[config.mk]
export PLATFORM = asap7
export DESIGN_NAME = keyboard_ascii_fifo
export DESIGN_NICKNAME = d
export VERILOG_FILES = /design/src/rtl/kbd_pkg.sv /design/src/rtl/scancode_to_ascii.sv /design/src/rtl/keyboard_ascii_fifo.sv
export SDC_FILE = /design/constraint.sdc
export NUM_CORES = 1
export LEC_CHECK = 0
export BUFFER_PORTS_ARGS = -buffer_cell BUFx3_ASAP7_75t_R
export CAP_MARGIN = 20
export CORE_AREA = 1 1 17.6 17.8
export CORNER = WC
export DETAILED_ROUTE_END_ITERATION = 8
export DIE_AREA = 0 0 18.6 18.8
export GPL_TIMING_DRIVEN = 0
export MAX_ROUTING_LAYER = M5
export PLACE_DENSITY = 0.83
export SYNTH_ARGS = -nofsm -noshare
export SYNTH_HDL_FRONTEND = slang
export SYNTH_SLANG_ARGS = --single-unit
[constraint.sdc]
# times in ps, capacitances in fF
create_clock -name clk -period 920 [get_ports clk]
set_input_delay 92 -clock clk [delete_from_list [all_inputs] [get_ports clk]]
set_output_delay 92 -clock clk [all_outputs]
set_load 5 [all_outputs]
[src/rtl/kbd_pkg.sv]
// rtl/kbd_pkg.sv - scan-code and ASCII constants shared by the keyboard ASCII FIFO
package kbd_pkg;

  localparam logic [8:0] SC_SHIFT_L = 9'h012;
  localparam logic [8:0] SC_SHIFT_R = 9'h059;
  localparam logic [8:0] SC_CAPS    = 9'h058;
  localparam logic [8:0] SC_ENTER   = 9'h05A;
  localparam logic [8:0] SC_BKSP    = 9'h066;
  localparam logic [8:0] SC_SPACE   = 9'h029;

  localparam logic [6:0] ASCII_NUL     = 7'h00;
  localparam logic [6:0] ASCII_CR      = 7'h0D;
  localparam logic [6:0] ASCII_SPACE   = 7'h20;
  localparam logic [6:0] ASCII_ZERO    = 7'h30;
  localparam logic [6:0] ASCII_UPPER_A = 7'h41;
  localparam logic [6:0] ASCII_LOWER_A = 7'h61;

  typedef enum logic [1:0] {
    KEY_NONE = 2'd0,
    KEY_CHAR = 2'd1,
    KEY_BKSP = 2'd2
  } key_kind_e;

  typedef struct packed {
    key_kind_e  kind;
    logic [6:0] ch;
  } key_evt_t;

  function automatic logic [6:0] letter_ascii(input logic [4:0] idx, input logic upper);
    return (upper ? ASCII_UPPER_A : ASCII_LOWER_A) + {2'b00, idx};
  endfunction

endpackage

[src/rtl/scancode_to_ascii.sv]
// rtl/scancode_to_ascii.sv - combinational set-2 scan code to ASCII decoder
module scancode_to_ascii
  import kbd_pkg::*;
(
  input  logic [8:0] code,
  input  logic       upper,
  input  logic       digits_en,
  output logic [6:0] ascii,
  output logic       is_char
);

  logic [4:0] w_letter;
  logic       w_is_letter;
  logic [3:0] w_digit;
  logic       w_is_digit;

  always_comb begin
    w_is_letter = 1'b1;
    w_letter    = 5'd0;
    case (code)
      9'h01C: w_letter = 5'd0;
      9'h032: w_letter = 5'd1;
      9'h021: w_letter = 5'd2;
      9'h023: w_letter = 5'd3;
      9'h024: w_letter = 5'd4;
      9'h02B: w_letter = 5'd5;
      9'h034: w_letter = 5'd6;
      9'h033: w_letter = 5'd7;
      9'h043: w_letter = 5'd8;
      9'h03B: w_letter = 5'd9;
      9'h042: w_letter = 5'd10;
      9'h04B: w_letter = 5'd11;
      9'h03A: w_letter = 5'd12;
      9'h031: w_letter = 5'd13;
      9'h044: w_letter = 5'd14;
      9'h04D: w_letter = 5'd15;
      9'h015: w_letter = 5'd16;
      9'h02D: w_letter = 5'd17;
      9'h01B: w_letter = 5'd18;
      9'h02C: w_letter = 5'd19;
      9'h03C: w_letter = 5'd20;
      9'h02A: w_letter = 5'd21;
      9'h01D: w_letter = 5'd22;
      9'h022: w_letter = 5'd23;
      9'h035: w_letter = 5'd24;
      9'h01A: w_letter = 5'd25;
      default: w_is_letter = 1'b0;
    endcase
  end

  always_comb begin
    w_is_digit = 1'b1;
    w_digit    = 4'd0;
    case (code)
      9'h045: w_digit = 4'd0;
      9'h016: w_digit = 4'd1;
      9'h01E: w_digit = 4'd2;
      9'h026: w_digit = 4'd3;
      9'h025: w_digit = 4'd4;
      9'h02E: w_digit = 4'd5;
      9'h036: w_digit = 4'd6;
      9'h03D: w_digit = 4'd7;
      9'h03E: w_digit = 4'd8;
      9'h046: w_digit = 4'd9;
      default: w_is_digit = 1'b0;
    endcase
  end

  // Enter stays live even in letters-only mode
  always_comb begin
    ascii   = ASCII_NUL;
    is_char = 1'b0;
    if (w_is_letter) begin
      ascii   = letter_ascii(w_letter, upper);
      is_char = 1'b1;
    end else if (code == SC_ENTER) begin
      ascii   = ASCII_CR;
      is_char = 1'b1;
    end else if (digits_en) begin
      if (w_is_digit) begin
        ascii   = ASCII_ZERO + {3'b000, w_digit};
        is_char = 1'b1;
      end else if (code == SC_SPACE) begin
        ascii   = ASCII_SPACE;
        is_char = 1'b1;
      end
    end
  end

endmodule

[src/rtl/keyboard_ascii_fifo.sv]
// rtl/keyboard_ascii_fifo.sv - keyboard press decoder feeding an ASCII character FIFO
module keyboard_ascii_fifo
  import kbd_pkg::*;
#(
  parameter int DEPTH     = 8,
  parameter bit CAPS_HOLD = 1'b0,
  parameter bit DIGITS_EN = 1'b1
) (
  input  logic                     clk,
  input  logic                     rst,
  input  logic [511:0]             key_down,
  input  logic [8:0]               last_change,
  input  logic                     key_valid,
  input  logic                     rd_en,
  output logic [6:0]               rd_data,
  output logic                     rd_valid,
  output logic [$clog2(DEPTH):0]   count,
  output logic                     caps,
  output logic                     overflow
);

  localparam int          AW       = $clog2(DEPTH);
  localparam logic [AW:0] CNT_FULL = (AW+1)'(DEPTH);

  logic            w_press;
  logic            w_shift;
  logic [6:0]      w_ascii;
  logic            w_is_char;
  logic            r_caps;
  key_evt_t        r_evt;

  logic [6:0]      r_mem [DEPTH];
  logic [AW-1:0]   r_head;
  logic [AW-1:0]   r_tail;
  logic [AW:0]     r_count;
  logic            r_overflow;

  logic            w_empty;
  logic            w_full;
  logic            w_pop;
  logic            w_wr;
  logic            w_bs;
  logic            w_drop;
  logic [AW:0]     w_count_nxt;

  assign w_press = key_valid && key_down[last_change];
  assign w_shift = key_down[SC_SHIFT_L] | key_down[SC_SHIFT_R];

  scancode_to_ascii u_decode (
    .code      (last_change),
    .upper     (r_caps ^ w_shift),
    .digits_en (DIGITS_EN),
    .ascii     (w_ascii),
    .is_char   (w_is_char)
  );

  always_ff @(posedge clk or negedge rst) begin
    if (!rst) begin
      r_caps <= 1'b0;
    end else if (CAPS_HOLD) begin
      r_caps <= key_down[SC_CAPS];
    end else if (w_press && (last_change == SC_CAPS)) begin
      r_caps <= ~r_caps;
    end
  end

  // One-stage event register between decode and the FIFO update
  always_ff @(posedge clk or negedge rst) begin
    if (!rst) begin
      r_evt <= '{kind: KEY_NONE, ch: ASCII_NUL};
    end else begin
      r_evt.ch <= w_ascii;
      if (!w_press)
        r_evt.kind <= KEY_NONE;
      else if (last_change == SC_BKSP)
        r_evt.kind <= KEY_BKSP;
      else if (w_is_char)
        r_evt.kind <= KEY_CHAR;
      else
        r_evt.kind <= KEY_NONE;
    end
  end

  assign w_empty = (r_count == '0);
  assign w_full  = (r_count == CNT_FULL);
  assign w_pop   = rd_en && !w_empty;
  // A pop of the sole entry already removes the character backspace would target
  assign w_bs    = (r_evt.kind == KEY_BKSP) && !w_empty &&
                   !(w_pop && (r_count == (AW+1)'(1)));
  assign w_wr    = (r_evt.kind == KEY_CHAR) && (!w_full || w_pop);
  assign w_drop  = (r_evt.kind == KEY_CHAR) && w_full && !w_pop;

  always_comb begin
    w_count_nxt = r_count;
    if (w_wr && !w_pop)
      w_count_nxt = r_count + (AW+1)'(1);
    else if (!w_wr && w_pop && w_bs)
      w_count_nxt = r_count - (AW+1)'(2);
    else if (!w_wr && (w_pop ^ w_bs))
      w_count_nxt = r_count - (AW+1)'(1);
  end

  always_ff @(posedge clk) begin
    if (w_wr)
      r_mem[r_tail] <= r_evt.ch;
  end

  always_ff @(posedge clk or negedge rst) begin
    if (!rst) begin
      r_head     <= '0;
      r_tail     <= '0;
      r_count    <= '0;
      r_overflow <= 1'b0;
    end else begin
      r_count <= w_count_nxt;
      if (w_pop)
        r_head <= r_head + AW'(1);
      if (w_wr)
        r_tail <= r_tail + AW'(1);
      else if (w_bs)
        r_tail <= r_tail - AW'(1);
      if (w_drop)
        r_overflow <= 1'b1;
    end
  end

  assign rd_data  = w_empty ? ASCII_NUL : r_mem[r_head];
  assign rd_valid = !w_empty;
  assign count    = r_count;
  assign caps     = r_caps;
  assign overflow = r_overflow;

endmodule

Word-level counts from Yosys, hierarchy flattened

Memories as Yosys holds them, arrays and structs flattened.
Cells that the tools add are included.

Add/subtract/negate cells: 8
Muxes and demuxes: 26
Reduce and logical (&&, ||, !) cells: 24
Eq/ne operators: 44
Bitwise logic cells: 4
$lt $le $gt $ge: 1

Operator list:

| operator            | count |
|---|---|
| $eq 9x6->1 const B  | 23 |
| $pmux 5 s25         | 1 |
| $eq 9x7->1 const B  | 10 |
| $eq 9x5->1 const B  | 7 |
| $pmux 4 s9          | 1 |
| $mux 7              | 4 |
| $reduce_or 26->1    | 1 |
| $logic_and 1x1->1   | 13 |
| $mux 4              | 3 |
| $mux 6              | 2 |
| $lt 9x10->1 const B | 1 |
| $mux 1              | 10 |
| $reduce_or 10->1    | 1 |
| $bmux 1 s9          | 1 |
| $add 6x4->7 const A | 1 |
| $add 7x5->7         | 1 |
| $add 3x1->3 const B | 2 |
| $mux 3              | 2 |
| $logic_not 1->1     | 5 |
| $add 4x1->4 const B | 1 |
| $eq 4x1->1 const B  | 1 |
| $eq 4x4->1 const B  | 1 |
| $logic_not 4->1     | 1 |
| $mux 2              | 2 |
| 11 further kinds    | 12 |

Bits of input ports: 525
Output and inout port bits: 14
Word-level logic and storage cells: 115
Memories kept: 1
Bits in registers: 21
Memory bits (writable): 56

Memories:

| memory | words | width | read ports | clocked after memory_dff | wr ports | line                      | source |
|---|---|---|---|---|---|---|---|
| r_mem  | 8     | 7     | 1          | 0                        | 1        | keyboard_ascii_fifo.sv:32 | `logic [6:0] r_mem [DEPTH];` |

Logic depth before layout (Yosys ltp)

Gate-level depths: netlist of run 1.

Depth after elaboration: 11
Depth in mapped cells: 12
Depth with buffers taken out: 9

Hierarchy

From an unflattened synthesis of run 1, not the netlist that was laid out.

Cells, all modules: 1514
Area total of the unflattened synthesis: 155.277 um^2

Modules (own cells, without submodules):

| module              | cells each | area each (um^2) | seq. area each (um^2) | instances |
|---|---|---|---|---|
| keyboard_ascii_fifo | 1397       | 143.569          | 24.290                | 1 |
| scancode_to_ascii   | 117        | 11.708           | 0.000                 | 1 |

Worst setup path before layout of run 1

OpenSTA, ideal clock, no wires.

Kind: input -> register
Start point: input port last_change[0]
End point: register r_evt[8] (netlist name)
Library setup time: 36.0 ps
Arrival time: 517.1 ps
Cell stages on the path: 12
Setup slack: 366.9 ps
Cell sequence: BUFx6f -> BUFx12f -> BUFx12f -> BUFx6f -> NAND2x1 -> OA211x2 -> OA33x2 -> AO21x1 -> NAND3x1 -> AO32x1 -> OR2x2 -> AND4x2

Longest elaborated chain between the ends: 4
Elaborated cells on any way between the ends: 6
Those cells by class: 1 x eq/ne; 4 x mux; 1 x reduce/logical

RTL lines:

| what                         | line                      | source |
|---|---|---|
| start, declared              | keyboard_ascii_fifo.sv:12 | `input logic [8:0] last_change,` |
| $bmux 1 s9                   | keyboard_ascii_fifo.sv:46 | `assign w_press = key_valid && key_down[last_change];` |
| $mux 1 (implied by the code) | keyboard_ascii_fifo.sv:46 |  |
| $logic_and 1x1->1            | keyboard_ascii_fifo.sv:46 |  |
| $mux 2 (*)                   | keyboard_ascii_fifo.sv:73 | `if (!w_press)` |
| end signal, assigned         | keyboard_ascii_fifo.sv:70 | `r_evt <= '{kind: KEY_NONE, ch: ASCII_NUL};` |
| end, declared                | keyboard_ascii_fifo.sv:30 | `key_evt_t r_evt;` |

Every way passes the cells marked *; elsewhere a longest branch is shown, timed or not. The select of a mux whose other input is x is not followed.
A chain may end at the register's enable or synchronous reset.

Final worst setup path of run 1

Start point: register r_head[0]
End point: output port rd_data[0]

Longest elaborated chain between the ends: 2

RTL lines:

| what                   | line                       | source |
|---|---|---|
| start, declared        | keyboard_ascii_fifo.sv:33  | `logic [AW-1:0] r_head;` |
| start signal, assigned | keyboard_ascii_fifo.sv:117 | `r_head <= r_head + AW'(1);` |
| $mem_v2 8x7            | -                          |  |
| $mux 7                 | keyboard_ascii_fifo.sv:127 | `assign rd_data = w_empty ? ASCII_NUL : r_mem[r_head];` |
| end, declared          | keyboard_ascii_fifo.sv:15  | `output logic [6:0] rd_data,` |

No other way between the ends.

==> results of run 1 <==
-- cells by family after synthesis --
kind of cell,Yosys count
compound gates,374
xor+xnor,16
buf+inv,342
flops,77
other cells,1
simple gates,462
-- metrics by stage --
stage	setup slack [ps]	utilization (%)
after CTS	317	63.9
after global placement	277	63.3
after detailed placement	275	63.3
after floorplan	367	-
after global routing	302	64.0
final	316	64.0
-- final cells by class --
class                      count  share of cell area, %
clock inverter                 2                 0.0838
buffer                       106                   5.59
tie                           21                  0.528
tap                          122                   2.04
inverter                     236                   5.95
sequential                    77                   14.0
timing repair buffer         409                   20.5
multi-input combinational    852                   50.4
clock buffer                  14                  0.955
-- worst max-delay path: stages (launching register included) --
cell	delay, ps
DFFASRHQNx1	114
BUFx2	70
BUFx2	62
OA211x2	57
OR3x1	49
AND3x1	29
BUFx3	36
-- metal layers --
metal	vias to the layer above	routed length (um)	track usage (%)
M1	5221	-	-
M2	7106	1530	34.6
M3	1532	2180	31.9
M4	282	942	9.45
M5	0	364	6.38
M6	0	0	-
M7	-	0	-
-- what timing repair did --
| item | in CTS | in global routing |
|---|---|---|
| endpoints found under the setup margin | 0 | 0 |
| hold buffers | 0 | 1 |
| endpoints found under the hold margin | 0 | 5 |
| resized for setup | 0 | 0 |
-- sequential cells by signal, indices dropped and copies added, names as in the netlist --
name      count
r_tail        3
r_evt         9
r_mem        56
caps          1
count         4
r_head        3
overflow      1
-- power by group --
part | leakage (nW) | total, mW | switching, mW | internal [mW]
Sequential | 220 | 0.121 | 0.0142 | 0.107
Combinational | 1840 | 0.233 | 0.110 | 0.122
Clock | 30.9 | 0.0526 | 0.0264 | 0.0261
-- cells in the mapped netlist (2+ instances only) --
library cell | n | area share, %
INVx1 | 234 | 7.8
DFFASRHQNx1 | 21 | 6.0
NAND3x1 | 2 | 0.24
XNOR2x1 | 2 | 0.26
BUFx2 | 73 | 4.0
AND3x1 | 30 | 2.0
AND2x2 | 46 | 3.0
AOI21x1 | 37 | 3.3
AO32x1 | 4 | 0.35
INVx2 | 2 | 0.088
BUFx4f | 8 | 0.71
AND5x1 | 6 | 0.53
NOR2x1 | 24 | 1.6
BUFx12f | 5 | 0.99
OR3x1 | 37 | 2.5
OA33x2 | 37 | 4.1
DFFHQNx1 | 56 | 12
AO221x1 | 2 | 0.22
OA211x2 | 212 | 19
OR5x1 | 7 | 0.62
AOI22x1 | 2 | 0.22
BUFx6f | 7 | 0.77
AO22x1 | 2 | 0.20
OAI21x1 | 4 | 0.35
OA21x2 | 27 | 2.1
BUFx3 | 13 | 0.86
OR4x1 | 11 | 0.85
AND4x1 | 9 | 0.70
AO21x1 | 37 | 2.5
OR2x2 | 7 | 0.46
XOR2x2 | 3 | 0.36
XNOR2x2 | 11 | 1.3
AO33x2 | 6 | 0.66
NAND2x1 | 279 | 18
-- worst max-delay path by stage --
stage	from	end	slack, ps	depth (start not counted)
final	r_head[0]	rd_data[0]	316	6
after global routing	r_head[0]	rd_data[0]	302	6
after CTS	r_head[0]	rd_data[0]	317	6
after detailed placement	last_change[1]	r_evt[8]	275	11
after global placement	last_change[1]	r_evt[8]	277	11
after floorplan	last_change[0]	r_evt[8]	367	12
==> flow_summary_export.csv, run 1 <==
group,metric,value,unit
outcome,status,"completed",
pwr,p_per_area,2340,mW/mm^2
clock_network,numCtsBuffers,9,
logic_synthesis,synth-async-reset-ratio,27.3,%
logic_synthesis,syn_inst,1272,
pwr,ir_drop,0.00374,V
global_routing,grt_max_degree,22,
setup_path,crit_path_start_kind,"flop",
setup_path,worstRegToRegCells,7,
final_layout,regArea,24.3,sq um
setup_path,r2r_end,"r_mem[7][5]",
pwr,leakage,2090,nW
logic_synthesis,ys_ff_latch,77,
global_routing,grt_overflow,0,
route,drt_pass1_iterations,4,
timing,worstMarginPinSlew,133,ps
route,drt-total-wl,5020,um
place,place_area,172,sq um
timing,fin_skew,5.23,ps
logic_synthesis,ys_warn_count,1,
pwr,power,0.407,mW
final_layout,final_common_cell,"BUFx3",
timing,layout_min_cycle_time,604,ps
timing,fin_setup_tns,0,ps
clock_network,clk_latency,93,ps
floorplan,rows,61,
route,via_per_inst,7.69,
floorplan,die-area,350,sq um
logic_synthesis,synth-adder-area-share,0,%
clock_network,post-cts-setup-buffers,0,
setup_path,r2r_slack,397,ps
route,ant_nets,0,
final_layout,instances_no_fill,1839,
final_layout,diodes,0,
timing,setup_viol,0,
route,wl_per_cell,2.73,um
global_routing,grt_usage,21.7,%
place,gp_congestion,0.733,
setup_path,worstPathMaxFanout,10,
logic_synthesis,synth_xor_area_share,1.97,%
logic_synthesis,synthSimpleGateAreaFrac,31.3,%
final_layout,final_cell_mix,"BUFx3 (421), NAND2x1 (279), INVx1 (234), OA211x2 (212), BUFx2 (74)",
floorplan,dieWidth,18.6,um
floorplan,core-area,272,sq um
timing,slew_violations,0,
timing,fmax,1650,MHz
clock_network,cts_sinks,77,
logic_synthesis,synth_comb_area_leader,"compound AO/OA/AOI/OAI gates",
clock_network,root_buffer,"BUFx4",
final_layout,multiInputGateArea,87.6,sq um
final_layout,synthToLayoutAreaGrowth,31.8,%
place,place_hpwl,4230,um
global_routing,grt_pass1_vias,13000,
timing,rsz0062_at_grt,"no",
route,drc,0,
setup_path,crit_type,"flop to primary output",
clock_network,cts_tree,"done",
timing,max_slew_margin,58.4,%
setup_path,crit_path_end_kind,"primary output",
logic_synthesis,synth_ff_type,"DFFHQNx1",
logic_synthesis,netlist_area,132,sq um
final_layout,nNetsFinal,2237,
final_layout,fin_area,174,sq um
clock_network,cts_buffer_depth,2,
min_path,hold_class,"primary input to asynchronous set/reset pin",
floorplan,ios,539,
place,numPortBuffers,408,
timing,hold_violations,0,
final_layout,drive_above_1_share,51.8,%
logic_synthesis,synth_compound_area_share,33.1,%
floorplan,die_h,18.8,um
setup_path,worstPathRequired,828,ps
timing,post-route-period-util,65.7,%
global_routing,grt_pass1_wl,7130,um
place,dp_cells,1822,
setup_path,crit_arrival,512,ps
final_layout,n_fill_cell,1580,
clock_network,htreeDepth,3,
flow_run,drv_cap,0,
setup_path,rr_startpoint,"count[0]",
route,drt_iter0_markers,433,
route,dr_total_vias,14100,
logic_synthesis,synth_cell_type_count,43,
clock_network,path_clk_slew,34,ps
timing,fin_hold_ws,23.7,ps
logic_synthesis,synth_area_per_cell,0.104,sq um
logic_synthesis,yosysSeqAreaShare,18.4,%
floorplan,initial_core_util,48.5,%
Power figures use the tool's default switching activity.
==> run 2: changes to the inputs <==
- CORE_AREA: 1 1 17.6 17.8 -> unset
- CORE_ASPECT_RATIO: unset -> 1.2
- CORE_UTILIZATION: unset -> 44
- DIE_AREA: 0 0 18.6 18.8 -> unset
- PLACE_DENSITY: 0.83 -> 0.8
- clock period: 920 -> 550 ps (I/O delays scaled with it)
==> run 2 against run 1 <==
Utilization fell by 4.1 points. Clock skew rose by 2.5 ps. Power rose by 74%. Die area rose by 6.9%. Combinational power rose by 69%. First-iteration DRC count rose by 11%. Highest routed layer unchanged.
==> flow_summary_export.csv, run 2 (same netlist as run 1, synthesis figures left out) <==
group,metric,value,unit
clock_network,cts_tree,"done",
route,dr_wl_m3,2200,um
final_layout,regMostFlops,"r_mem",
final_layout,nNetsFinal,2243,
floorplan,rows,69,
place,numPortBuffers,408,
final_layout,synthToLayoutAreaGrowth,33.1,%
route,drc,0,
global_routing,grt_overflow,0,
route,drt_pass1_iterations,4,
setup_path,worstPathMaxFanout,10,
route,dr_total_vias,13900,
setup_path,crit_path_start_kind,"flop",
pwr,power,0.709,mW
floorplan,die-area,374,sq um
route,ant_nets,0,
route,wl_per_cell,2.67,um
timing,fmax,1880,MHz
timing,hold_violations,0,
route,drt_iter0_markers,481,
final_layout,drive_above_1_share,51.9,%
clock_network,path_clk_slew,36,ps
pwr,ir_drop,0.00529,V
global_routing,grt_pass1_vias,13200,
place,place_hpwl,4220,um
pwr,p_per_area,4040,mW/mm^2
clock_network,root_buffer,"BUFx4",
global_routing,grt_pass1_wl,7110,um
timing,max_slew_margin,54.2,%
floorplan,initial_core_util,45.0,%
place,place_area,173,sq um
clock_network,numCtsBuffers,9,
route,wl_m2,1500,um
clock_network,cts_sinks,77,
setup_path,crit_type,"flop to primary output",
final_layout,final_common_cell,"BUFx3",
floorplan,core-area,294,sq um
clock_network,htreeDepth,3,
timing,post-route-period-util,96.7,%
final_layout,n_fill_cell,1655,
setup_path,crit_arrival,477,ps
pwr,leakage,2120,nW
floorplan,dieWidth,17.8,um
final_layout,fin_area,176,sq um
timing,setup_viol,0,
floorplan,die_h,21.0,um
final_layout,diodes,0,
global_routing,grt_usage,20.1,%
clock_network,clk_latency,95,ps
setup_path,crit_path_end_kind,"primary output",
floorplan,ios,539,
route,drt-total-wl,4960,um
min_path,hold_class,"primary input to asynchronous set/reset pin",
global_routing,grt_max_degree,22,
route,m4_length,819,um
outcome,status,"completed",
route,via_per_inst,7.45,
timing,fin_setup_tns,0,ps
setup_path,worstPathRequired,495,ps
timing,slew_violations,0,
flow_run,drv_cap,0,
final_layout,final_cell_mix,"BUFx3 (424), NAND2x1 (279), INVx1 (234), OA211x2 (212), BUFx2 (77)",
timing,fin_skew,7.75,ps
clock_network,cts_buffer_depth,2,
timing,worstMarginPinSlew,147,ps
place,gp_congestion,0.728,
timing,rsz0062_at_grt,"no",
final_layout,largest_reg_flops,56,
timing,layout_min_cycle_time,532,ps
run 2: changes by cell type in the layout (fill, tap and decap cells not counted), sizes merged:
cell,before,now
BUF,529,536
INV,238,236
run 2: area by class of cell:
cell class              instances  area (sq um)  area share (%)
plain buffers                 106          9.81            5.58
clock buffers                  15          2.45            1.39
inverters                     236          10.4            5.89
multi-input cells             852          87.6            49.9
flip-flops and latches         77          24.3            13.8
well taps                     138          4.02            2.29
tie cells                      21         0.919           0.523
repair buffers                415          36.2            20.6
run 2: per-stage QoR:
stage / setup WS [ps] / cells / util [%] / hold slack, ps
after floorplan: 33.9 / 1292 / - / 26.8
after global placement: -56.0 / 1838 / 58.8 / 71.3
after detailed placement: -60.7 / 1838 / 58.8 / 71.7
after CTS: 6.44 / 1856 / 59.7 / 15.7
after global routing: 0.218 / 1860 / 59.8 / 15.2
final: 18.3 / 1860 / 59.8 / 19.4
run 2: what timing repair did:
item,in CTS,in global routing
resized for setup,3,2
hold endpoints to repair,21,0
hold buffers,2,0
setup buffers,1,4
setup endpoints to repair,7,7
run 2: metal layers:
layer  share of wire [%]  track usage (%)
M2                    30             30.4
M3                    44             30.0
M4                    17             7.71
M5                   8.9             7.77
M6                     0                -
M7                     0                -
run 2: path summary, 6_finish.rpt:
check	cells past startpoint	endpoint	slack (ps)	start
max	6	rd_data[4]	18	r_head[0]
min	3	overflow	19	rst
max reg2reg	8	r_mem[5][6]	20	count[0]
min reg2reg	1	r_mem[3][5]	80	r_mem[3][5]
max in group asynchronous	3	r_head[2]	486	rst
min in group clk	3	r_evt[8]	21	last_change[8]
run 2: report_power, final:
| part | total, mW | switching (mW) | internal (mW) |
|---|---|---|---|
| registers | 0.203 | 0.0242 | 0.178 |
| clock network | 0.113 | 0.0434 | 0.0695 |
| logic | 0.394 | 0.182 | 0.210 |
| total | 0.709 | 0.250 | 0.457 |
run 2: critical path, cell delays in order, from the launching register on:
cell	delay, ps
DFFASRHQNx1	113
BUFx2	74
NAND2x1	22
OA211x2	57
OR3x1	50
AND3x1	28
BUFx3	36
==> run 3: changes to the inputs <==
- CELL_PAD_IN_SITES_DETAIL_PLACEMENT: unset -> 0
- CELL_PAD_IN_SITES_GLOBAL_PLACEMENT: unset -> 1
- CORE_UTILIZATION: 44 -> 31
- PLACE_DENSITY: 0.8 -> unset
- PLACE_DENSITY_LB_ADDON: unset -> 0.1
==> run 3 against run 2 <==
Clock power grew 5%. Via count down 3.4%. Hold slack got worse by 11 ps. Design area rose by 0.42%. Sequential power barely moved. Critical path depth rose by 5. Utilization down 18 points. Routed wire length grew 10%. Cell count up 1.3%. Critical endpoint is now caps.
==> flow_summary_export.csv, run 3 (same netlist as run 1, synthesis figures left out) <==
group,metric,value,unit
outcome,status,"completed",
place,place_area,173,sq um
final_layout,fin_area,176,sq um
global_routing,grt_usage,16.4,%
final_layout,synthToLayoutAreaGrowth,33.6,%
setup_path,crit_arrival,579,ps
final_layout,n_fill_cell,2457,
setup_path,slowest_stage,"AND5x1",
route,drt_pass1_iterations,6,
setup_path,path_buf_inv,3,
final_layout,largest_reg_flops,56,
final_layout,regMostFlops,"r_mem",
setup_path,worstPathRequired,592,ps
global_routing,grt_pass1_vias,13000,
setup_path,critPathTopFamily,"compound AO/OA/AOI/OAI gates",
pwr,p_per_area,4030,mW/mm^2
timing,fin_skew,5.20,ps
floorplan,rows,83,
setup_path,rr_startpoint,"count[0]",
place,place_hpwl,4690,um
setup_path,worstPathMaxFanout,10,
timing,max_slew_margin,55.6,%
timing,hold_violations,0,
floorplan,dieWidth,20.8,um
clock_network,clk_latency,77,ps
place,gp_congestion,0.639,
timing,slew_violations,0,
global_routing,grt_overflow,0,
floorplan,initial_core_util,31.4,%
setup_path,crit_path_start_kind,"primary input",
clock_network,cts_buffer_depth,2,
clock_network,cts_tree,"done",
min_path,hold_class,"primary input to asynchronous set/reset pin",
final_layout,regArea,24.3,sq um
global_routing,grt_max_degree,22,
timing,worstMarginPinSlew,142,ps
route,dr_total_vias,13400,
clock_network,cts_sinks,77,
floorplan,die_h,24.6,um
route,drc,0,
timing,post-route-period-util,97.6,%
final_layout,final_common_cell,"BUFx3",
floorplan,die-area,513,sq um
clock_network,numCtsBuffers,9,
flow_run,drv_cap,0,
setup_path,cpMostUsedCell,"BUFx2",
pwr,leakage,2120,nW
clock_network,root_buffer,"BUFx8",
floorplan,core-area,421,sq um
setup_path,worstPathCellList,"BUFx3 > BUFx2 > NAND2x1 > BUFx2 > OA33x2 > AO21x1 > AND5x1 > NAND3x1 > AO32x1 > OA211x2 > XNOR2x1",
setup_path,critPathLaunch,"last_change[2]",
setup_path,crit_type,"primary input to flop",
final_layout,multiInputGateArea,87.7,sq um
final_layout,final_core_util,41.9,%
setup_path,critPathMaxStageDelay,75,ps
final_layout,drive_above_1_share,51.9,%
route,drt-total-wl,5480,um
place,numPortBuffers,408,
final_layout,diodes,0,
route,drt_iter0_markers,343,
timing,rsz0062_at_grt,"no",
final_layout,final_cell_mix,"BUFx3 (422), NAND2x1 (279), INVx1 (233), OA211x2 (212), BUFx2 (76)",
route,via_per_inst,7.10,
timing,layout_min_cycle_time,537,ps
route,ant_nets,0,
clock_network,path_clk_slew,23,ps
floorplan,ios,539,
timing,fin_setup_tns,0,ps
route,wl_per_cell,2.91,um
clock_network,htreeDepth,3,
global_routing,grt_pass1_wl,7770,um
timing,fmax,1860,MHz
final_layout,nNetsFinal,2239,
setup_path,crit_path_end_kind,"flop",
timing,setup_viol,0,
pwr,ir_drop,0.00255,V
==> run 3: routing by layer <==
metal	share of wire, %	wire (um)	GRT usage [%]
M7	0	0	-
M6	0	0	-
M5	8.4	459	6.43
M4	11	601	6.25
M3	49	2690	26.4
M2	32	1740	22.3
==> run 3: area by class of cell <==
type / instances / area share, %
Buffer: 106 / 5.52
Clock buffer: 14 / 1.45
Clock inverter: 2 / 0.0826
Inverter: 236 / 5.87
Multi-Input combinational cell: 852 / 49.7
Sequential cell: 77 / 13.8
Tap cell: 166 / 2.74
Tie cell: 21 / 0.521
Timing Repair Buffer: 411 / 20.4
==> run 3: what timing repair did <==
action / CTS / global route
endpoints found under the setup margin: 5 / 9
setup buffers: 0 / 2
hold buffers: 1 / 0
hold endpoints to repair: 21 / 0
gates resized for setup: 1 / 2
==> run 3: power by group <==
group	switching [mW]	leakage [nW]	total (mW)	internal, mW
logic	0.184	1850	0.392	0.206
registers	0.0221	220	0.201	0.179
clock network	0.0463	51.2	0.119	0.0723
==> run 3: worst reg2reg max path: cells and delay by family, from the launching register on <==
family,cells,stage delay (ps)
flip-flops,1,85
buffers and inverters,2,130
AND/OR/NAND/NOR,4,238
AO/OA/AOI/OAI,1,46
==> run 3: path summary, 6_finish.rpt <==
check	endpoint	slack, ps	cells past startpoint
worst max-delay path	caps	13	11
worst min-delay path	count[2]	9	2
worst max register to register	r_mem[1][4]	32	7
worst min register to register	r_mem[3][4]	79	1
max in group asynchronous	r_evt[4]	507	2
min in group clk	r_evt[8]	43	3
==> run 3: per-stage QoR <==
stage          instances  hold WS (ps)  power [mW]  setup slack (ps)
3_3_place_gp        1866          74.3       0.596             -80.4
2_1_floorplan       1292          26.8       0.475              33.9
3_5_place_dp        1866          74.4       0.597             -71.1
6_report            1885          8.50       0.712              12.9
4_1_cts             1883          9.39       0.714              7.79
5_1_grt             1885          9.64       0.736              4.93
